[config.mk]
export PLATFORM = asap7
export DESIGN_NAME = fft_result_reader
export DESIGN_NICKNAME = d
export VERILOG_FILES = /design/src/rtl/fft_pkg.sv /design/src/rtl/fft_rd_skid.sv /design/src/rtl/fft_result_reader.sv
export SDC_FILE = /design/constraint.sdc
export NUM_CORES = 1
export LEC_CHECK = 0
export BUFFER_PORTS_ARGS = -buffer_cell BUFx2_ASAP7_75t_R
export CAP_MARGIN = 10
export CORE_UTILIZATION = 55
export CORNER = TC
export CTS_CLUSTER_DIAMETER = 50
export DETAILED_ROUTE_END_ITERATION = 12
export GPL_TIMING_DRIVEN = 0
export HOLD_SLACK_MARGIN = 3.0
export PLACE_DENSITY_LB_ADDON = 0.12
export REMOVE_ABC_BUFFERS = 1
export SLEW_MARGIN = 5
export SYNTH_ARGS = -nofsm -noshare
export SYNTH_HDL_FRONTEND = slang
export SYNTH_SLANG_ARGS = --single-unit
[constraint.sdc]
# times in ps, capacitances in fF
create_clock -name iCLK -period 330 [get_ports iCLK]
set_clock_uncertainty 10 [all_clocks]
set_input_delay 66 -clock iCLK [delete_from_list [all_inputs] [get_ports iCLK]]
set_output_delay 66 -clock iCLK [all_outputs]
set_load 1 [all_outputs]
[src/rtl/fft_pkg.sv]
// fft_pkg: constants and types shared by the FFT result reader.
//   NUM_BANKS  number of fft_top result banks
//   FFT_N      total result words per readout
//   IDX_W      width of a spectral index k
//   rr_state_t reader FSM state, with the constants IDLE / ISSUE / DRAIN
package fft_pkg;

    localparam int unsigned NUM_BANKS  = 4;
    localparam int unsigned FFT_N      = 2048;
    localparam int unsigned IDX_W      = $clog2(FFT_N);
    localparam int unsigned BANK_SEL_W = $clog2(NUM_BANKS);

    typedef logic [BANK_SEL_W-1:0] bank_sel_t;

    typedef logic [1:0] rr_state_t;
    localparam rr_state_t IDLE  = 2'd0;
    localparam rr_state_t ISSUE = 2'd1;
    localparam rr_state_t DRAIN = 2'd2;

endpackage

[src/rtl/fft_rd_skid.sv]
// fft_rd_skid: small synchronous FIFO with occupancy output.
//   iCLK, iRESET  clock, asynchronous active-low reset
//   iPUSH, iDATA  write strobe and word (ignored when full and not popping)
//   iPOP          read strobe (ignored when empty)
//   oDATA         head word (valid while oEMPTY is low)
//   oEMPTY        no entries held
//   oCOUNT        number of entries held
module fft_rd_skid #(
    parameter int unsigned DEPTH = 2,
    parameter int unsigned W     = 8
) (
    input  logic                         iCLK,
    input  logic                         iRESET,
    input  logic                         iPUSH,
    input  logic [W-1:0]                 iDATA,
    input  logic                         iPOP,
    output logic [W-1:0]                 oDATA,
    output logic                         oEMPTY,
    output logic [$clog2(DEPTH+1)-1:0]   oCOUNT
);

    localparam int unsigned PTR_W = (DEPTH > 1) ? $clog2(DEPTH) : 1;
    localparam int unsigned CNT_W = $clog2(DEPTH + 1);

    logic [W-1:0]     mem_q [DEPTH];
    logic [W-1:0]     mem_d [DEPTH];
    logic [PTR_W-1:0] wr_ptr_q, wr_ptr_d;
    logic [PTR_W-1:0] rd_ptr_q, rd_ptr_d;
    logic [CNT_W-1:0] count_q, count_d;
    logic             do_push, do_pop;

    // Depth need not be a power of two, so pointers wrap explicitly.
    function automatic logic [PTR_W-1:0] ptr_inc(input logic [PTR_W-1:0] p);
        return (p == PTR_W'(DEPTH - 1)) ? '0 : p + 1'b1;
    endfunction

    assign do_pop  = iPOP & (count_q != '0);
    assign do_push = iPUSH & ((count_q != CNT_W'(DEPTH)) | do_pop);

    always_comb begin
        mem_d    = mem_q;
        wr_ptr_d = wr_ptr_q;
        rd_ptr_d = rd_ptr_q;
        if (do_push) begin
            mem_d[wr_ptr_q] = iDATA;
            wr_ptr_d        = ptr_inc(wr_ptr_q);
        end
        if (do_pop) begin
            rd_ptr_d = ptr_inc(rd_ptr_q);
        end
        count_d = count_q + CNT_W'(do_push) - CNT_W'(do_pop);
    end

    always_ff @(posedge iCLK or negedge iRESET) begin
        if (!iRESET) begin
            for (int i = 0; i < int'(DEPTH); i++) begin
                mem_q[i] <= '0;
            end
            wr_ptr_q <= '0;
            rd_ptr_q <= '0;
            count_q  <= '0;
        end else begin
            mem_q    <= mem_d;
            wr_ptr_q <= wr_ptr_d;
            rd_ptr_q <= rd_ptr_d;
            count_q  <= count_d;
        end
    end

    assign oDATA  = mem_q[rd_ptr_q];
    assign oEMPTY = (count_q == '0);
    assign oCOUNT = count_q;

endmodule

[src/rtl/fft_result_reader.sv]
// fft_result_reader: drains fft_top's four real-part result banks after oRDY rises and
// streams every word out on a valid/ready interface with its spectral index.
//   iCLK, iRESET          clock, asynchronous active-low reset
//   iFFT_RDY              fft_top oRDY; each rising edge starts one readout
//   oADDR_RD_0..3         common read address to all four banks
//   iDATA_RE_0..3         bank read data, RD_LAT clocks after the address
//   oDATA/oINDEX/oLAST    stream payload: word, index k, final-beat flag
//   oVALID/iREADY         stream handshake
//   oBUSY                 readout in progress
//   oDONE                 one-clock pulse after the final beat is accepted
//   oOVR                  one-clock pulse when a start edge arrives while busy
module fft_result_reader
    import fft_pkg::*;
#(
    parameter int unsigned DATA_W = 16,
    parameter int unsigned ADDR_W = 9,
    parameter int unsigned RD_LAT = 1,
    parameter int unsigned ORDER  = 1
) (
    input  logic                iCLK,
    input  logic                iRESET,
    input  logic                iFFT_RDY,
    output logic [ADDR_W-1:0]   oADDR_RD_0,
    output logic [ADDR_W-1:0]   oADDR_RD_1,
    output logic [ADDR_W-1:0]   oADDR_RD_2,
    output logic [ADDR_W-1:0]   oADDR_RD_3,
    input  logic [DATA_W-1:0]   iDATA_RE_0,
    input  logic [DATA_W-1:0]   iDATA_RE_1,
    input  logic [DATA_W-1:0]   iDATA_RE_2,
    input  logic [DATA_W-1:0]   iDATA_RE_3,
    output logic [DATA_W-1:0]   oDATA,
    output logic [ADDR_W+1:0]   oINDEX,
    output logic                oVALID,
    input  logic                iREADY,
    output logic                oLAST,
    output logic                oBUSY,
    output logic                oDONE,
    output logic                oOVR
);

    localparam int unsigned K_W    = ADDR_W + 2;
    localparam int unsigned FIFO_D = RD_LAT + 1;
    localparam int unsigned CNT_W  = $clog2(FIFO_D + 1);
    localparam int unsigned ENT_W  = K_W + DATA_W;
    localparam logic [K_W-1:0] K_LAST = {K_W{1'b1}};

    rr_state_t        state_q, state_d;
    logic             rdy_q, rdy_qq;
    logic             start;
    logic [K_W-1:0]   rd_k_q, rd_k_d;
    logic             done_q, done_d;
    logic             ovr_q, ovr_d;

    // Read pipe: tracks each issued read until its bank data is valid.
    logic [RD_LAT-1:0] pipe_vld_q, pipe_vld_d;
    logic [K_W-1:0]    pipe_k_q    [RD_LAT];
    logic [K_W-1:0]    pipe_k_d    [RD_LAT];
    bank_sel_t         pipe_bank_q [RD_LAT];
    bank_sel_t         pipe_bank_d [RD_LAT];

    logic [ADDR_W-1:0] rd_addr;
    bank_sel_t         rd_bank;
    logic              issue;
    logic [CNT_W-1:0]  inflight;
    logic [CNT_W:0]    occupancy;

    logic              fifo_push, fifo_pop, fifo_empty;
    logic [ENT_W-1:0]  fifo_wdata, fifo_rdata;
    logic [CNT_W-1:0]  fifo_count;
    logic [DATA_W-1:0] push_data;
    logic              beat_last;

    // iFFT_RDY is registered first, so start is a clean one-clock edge pulse.
    assign start = rdy_q & ~rdy_qq;

    always_comb begin
        if (ORDER != 0) begin
            rd_addr = rd_k_q[K_W-1:2];
            rd_bank = rd_k_q[1:0];
        end else begin
            rd_addr = rd_k_q[ADDR_W-1:0];
            rd_bank = rd_k_q[K_W-1:ADDR_W];
        end
    end

    assign oADDR_RD_0 = rd_addr;
    assign oADDR_RD_1 = rd_addr;
    assign oADDR_RD_2 = rd_addr;
    assign oADDR_RD_3 = rd_addr;

    always_comb begin
        inflight = '0;
        for (int i = 0; i < int'(RD_LAT); i++) begin
            inflight = inflight + CNT_W'(pipe_vld_q[i]);
        end
    end

    // Every issued read owns a FIFO slot, so the FIFO can never overflow; a pop this
    // cycle frees a slot, which is what keeps the stream at full rate.
    assign occupancy = {1'b0, fifo_count} + {1'b0, inflight} - (CNT_W + 1)'(fifo_pop);
    assign issue     = (state_q == ISSUE) && (occupancy < (CNT_W + 1)'(FIFO_D));

    always_comb begin
        pipe_vld_d[0]  = issue;
        pipe_k_d[0]    = rd_k_q;
        pipe_bank_d[0] = rd_bank;
        for (int i = 1; i < int'(RD_LAT); i++) begin
            pipe_vld_d[i]  = pipe_vld_q[i-1];
            pipe_k_d[i]    = pipe_k_q[i-1];
            pipe_bank_d[i] = pipe_bank_q[i-1];
        end
    end

    always_comb begin
        unique case (pipe_bank_q[RD_LAT-1])
            2'd0:    push_data = iDATA_RE_0;
            2'd1:    push_data = iDATA_RE_1;
            2'd2:    push_data = iDATA_RE_2;
            default: push_data = iDATA_RE_3;
        endcase
    end

    assign fifo_push  = pipe_vld_q[RD_LAT-1];
    assign fifo_wdata = {pipe_k_q[RD_LAT-1], push_data};
    assign fifo_pop   = oVALID & iREADY;
    assign beat_last  = fifo_pop & oLAST;

    fft_rd_skid #(
        .DEPTH (FIFO_D),
        .W     (ENT_W)
    ) u_skid (
        .iCLK   (iCLK),
        .iRESET (iRESET),
        .iPUSH  (fifo_push),
        .iDATA  (fifo_wdata),
        .iPOP   (fifo_pop),
        .oDATA  (fifo_rdata),
        .oEMPTY (fifo_empty),
        .oCOUNT (fifo_count)
    );

    always_comb begin
        state_d = state_q;
        rd_k_d  = rd_k_q;
        done_d  = 1'b0;
        ovr_d   = 1'b0;
        case (state_q)
            IDLE: begin
                if (start) begin
                    state_d = ISSUE;
                    rd_k_d  = '0;
                end
            end
            ISSUE: begin
                ovr_d = start;
                if (issue) begin
                    if (rd_k_q == K_LAST) begin
                        state_d = DRAIN;
                    end else begin
                        rd_k_d = rd_k_q + 1'b1;
                    end
                end
            end
            DRAIN: begin
                if (beat_last) begin
                    done_d = 1'b1;
                    // A start coinciding with completion begins the next readout.
                    if (start) begin
                        state_d = ISSUE;
                        rd_k_d  = '0;
                    end else begin
                        state_d = IDLE;
                    end
                end else begin
                    ovr_d = start;
                end
            end
            default: state_d = IDLE;
        endcase
    end

    always_ff @(posedge iCLK or negedge iRESET) begin
        if (!iRESET) begin
            state_q    <= IDLE;
            rdy_q      <= 1'b0;
            rdy_qq     <= 1'b0;
            rd_k_q     <= '0;
            done_q     <= 1'b0;
            ovr_q      <= 1'b0;
            pipe_vld_q <= '0;
            for (int i = 0; i < int'(RD_LAT); i++) begin
                pipe_k_q[i]    <= '0;
                pipe_bank_q[i] <= '0;
            end
        end else begin
            state_q    <= state_d;
            rdy_q      <= iFFT_RDY;
            rdy_qq     <= rdy_q;
            rd_k_q     <= rd_k_d;
            done_q     <= done_d;
            ovr_q      <= ovr_d;
            pipe_vld_q <= pipe_vld_d;
            pipe_k_q   <= pipe_k_d;
            pipe_bank_q <= pipe_bank_d;
        end
    end

    assign oVALID = ~fifo_empty;
    assign oINDEX = fifo_rdata[ENT_W-1:DATA_W];
    assign oDATA  = fifo_rdata[DATA_W-1:0];
    assign oLAST  = oVALID & (oINDEX == K_LAST);
    assign oBUSY  = (state_q != IDLE);
    assign oDONE  = done_q;
    assign oOVR   = ovr_q;

endmodule

==> results.sh <==
export IMPL_nets=852
export IMPL_r2r_cells=8
export IMPL_die_area_um2=189
export IMPL_netlist_top_cells_area="DFFASRHQNx1, AND2x2, OA21x2, AO21x1, BUFx2"
export IMPL_grt_pass1_wl_um=2400
export IMPL_cp_end_kind="primary output"
export IMPL_setup_viol=26
export IMPL_power_mw=2.00
export IMPL_fin_crit_sh_pct=113
export IMPL_drtPass1Iterations=4
export IMPL_hold_path_class="in -> reg"
export IMPL_drive_gt1_share_pct=46.4
export IMPL_synth_top_area_share_pct=43.3
export IMPL_netlist_instances=578
export IMPL_drt_iter0_markers=129
export IMPL_min_period_ps=373
export IMPL_die_x_um=13.8
export IMPL_grt_max_degree=39
export IMPL_tightest_slew_ps=138
export IMPL_clkLatencyLatePin_ps=63
export IMPL_place_gp_congestion=0.563
export IMPL_ios=136
export IMPL_io_buffers=135
export IMPL_wl_um=1520
export IMPL_slew_headroom_pct=56.8
export IMPL_r2r_setup_slack_ps=6
export IMPL_clkTransAtPathRegs_ps=23
export IMPL_synth_area_um2=76.1
export IMPL_drv_slew=0
export IMPL_leakage_nw=70.6
export IMPL_cts_buffers=9
export IMPL_worstHoldPathCells=2
export IMPL_regArea_um2=33.0
export IMPL_finalWorstSetupSlack_ps=-42.8
export IMPL_status="complete, but fails checks"
export IMPL_critPathMaxFanout=6
export IMPL_grt_overflow=0
export IMPL_area_growth_pct=25.8
export IMPL_hpwl_um=1090
export IMPL_hold_start="iFFT_RDY"
export IMPL_postRouteAntennaNets=0
export IMPL_r2r_start="u_skid.rd_ptr_q$_DFFE_PN0P_"
export IMPL_dpl_instance_area_um2=89.2
export IMPL_cts_tree="built"
export IMPL_dieHeight_um=13.8
export IMPL_ys_seq_area_share_pct=43.3
export IMPL_hold_violations=0
export IMPL_cts_buffer_depth=2
export IMPL_cts_root_buffer="BUFx4"
export IMPL_synthArstFlopShare_pct=100
export IMPL_rsz0062_at_grt="true"
export IMPL_multi_input_area_um2=35.3
export IMPL_fillers=749
export IMPL_worstSetupStartpointType="flip-flop"
export IMPL_n_antenna_cell=0
export IMPL_worstSetupPathType="reg -> out"
export IMPL_holdPathEnd="rdy_q$_DFF_PN0_"
export IMPL_fin_tns_setup_ps=-521
export IMPL_grt_util_all_layers_pct=9.65
export IMPL_core_area_um2=136
export IMPL_synth_ff_type="DFFASRHQNx1"
export IMPL_r2r_end="state_q[0]$_DFFE_PN0P_"
export IMPL_yosysWarningCount=1
export IMPL_power_density_mw_per_mm2=20900
export IMPL_cts_sinks=87
export IMPL_vdd_drop_max_mv=6.98
export IMPL_post_route_drc_count=0
export IMPL_synth_area_per_cell_um2=0.132
export IMPL_synth_most_common_cell="DFFASRHQNx1"
export IMPL_initial_core_util_pct=55.9
export IMPL_violations="negative setup slack"
export IMPL_h_tree_depth=3
export IMPL_place_inst=828
export IMPL_vias_per_cell=6.45
export IMPL_synth_top_area_cell="DFFASRHQNx1"
export IMPL_fin_cells=871
export IMPL_ys_types=31
export IMPL_startpoint="u_skid.rd_ptr_q$_DFFE_PN0P_"
export IMPL_fin_area_um2=95.7
export IMPL_synthTopCellsByCount="DFFASRHQNx1, INVx1, AND2x2"
export IMPL_first_global_vias=5251
export IMPL_crit_arrival_ps=297
export IMPL_num_vias=5616
export IMPL_maxCapViolCount=0
export IMPL_rows=43
export IMPL_fmax_ghz=2.68
export IMPL_wl_per_cell_um=1.74
export IMPL_ys_seq_elements=87
export IMPL_cp_required_ps=254
==> final cells by class <==
cell class              instances  area share (%)
flip-flops and latches         87            34.5
repair buffers                176            16.8
clock buffers                  12            1.60
multi-input cells             346            36.9
well taps                      86            2.62
tie cells                      87            3.98
inverters                      77            3.72
==> per-layer routing <==
layer	vias to the layer above	track usage, %	routed length (um)	share of wire [%]
M3	368	19.1	740	49
M6	0	0	0	0
M5	0	4.41	86	5.7
M1	2165	-	-	-
M4	91	3.52	170	11
M2	2992	20.5	522	34
M7	-	0	0	0
==> per-stage QoR <==
stage	hold WS (ps)	util, %	worst slack (ps)
floorplan	34.8	-	-132
global placement	41.6	63.9	-218
detailed placement	41.6	65.5	-50.2
CTS	6.02	67.9	-51.2
global route	3.51	70.4	-54.5
finish	8.48	70.4	-42.8
==> registers in the layout, summed over array words and instances (netlist names) <==
name,count
pipe_k_d,11
pipe_k_q,10
u_skid.rd_ptr_q,1
rdy_qq,1
rdy_q,1
state_q,2
u_skid.mem_q,54
oOVR,1
fifo_push,1
pipe_bank_q,1
u_skid.wr_ptr_q,1
u_skid.oCOUNT,2
oDONE,1
==> placed cells by master, fill, tap and decap left out, types with 10 or more instances in the layout <==
cell,n
OA211x2,17
AOI21x1,31
NAND2x1,29
INVx1,73
NOR2x1,26
BUFx2,120
BUFx3,34
TIEHIx1,87
BUFx4,10
OR3x1,12
AND2x2,63
AO21x1,57
OA21x2,52
DFFASRHQNx1,87
==> power breakdown <==
part / switching, mW / total (mW) / leakage, nW / internal [mW]
Sequential: 0.123 / 0.590 / 14.5 / 0.466
Combinational: 0.549 / 1.23 / 54.1 / 0.681
Clock: 0.0953 / 0.182 / 2.00 / 0.0872
==> worst max-delay path, cell delays in order (launching register included) <==
cell and delay, ps:
DFFASRHQNx1 66, BUFx10 29, BUFx12f 19, INVx11 8
OR5x1 43, AO22x2 32, NOR2x1 14, BUFx3 19
==> what timing repair did <==
item,4_1_cts,5_1_grt
setup buffers,4,22
hold buffers,4,0
endpoints found under the hold margin,15,0
gates cloned,0,2
resized for setup,24,32
pin swaps,4,10
setup endpoints to repair,80,57
==> logic make-up (layout without fill, tap and decap cells) <==
kind of cell	Yosys count	in the layout	synth area share, %
AOI/OAI and AO/OA	173	174	24.8
DFF	87	87	43.3
buffers and inverters	145	265	11.4
xor gates and xnor gates	2	2	0.422
and+or+nand+nor	170	170	19.9
other	1	87	0.0575
==> how the worst max path moves through the flow <==
stage	end	slack, ps
floorplan	state_q[0]$_DFFE_PN0P_	-132
global placement	oLAST	-218
detailed placement	u_skid.mem_q[7]$_DFFE_PN0P_	-50
CTS	oLAST	-51
global route	oLAST	-55
finish	oLAST	-43
Note: power is estimated with default switching activity, not from simulation.
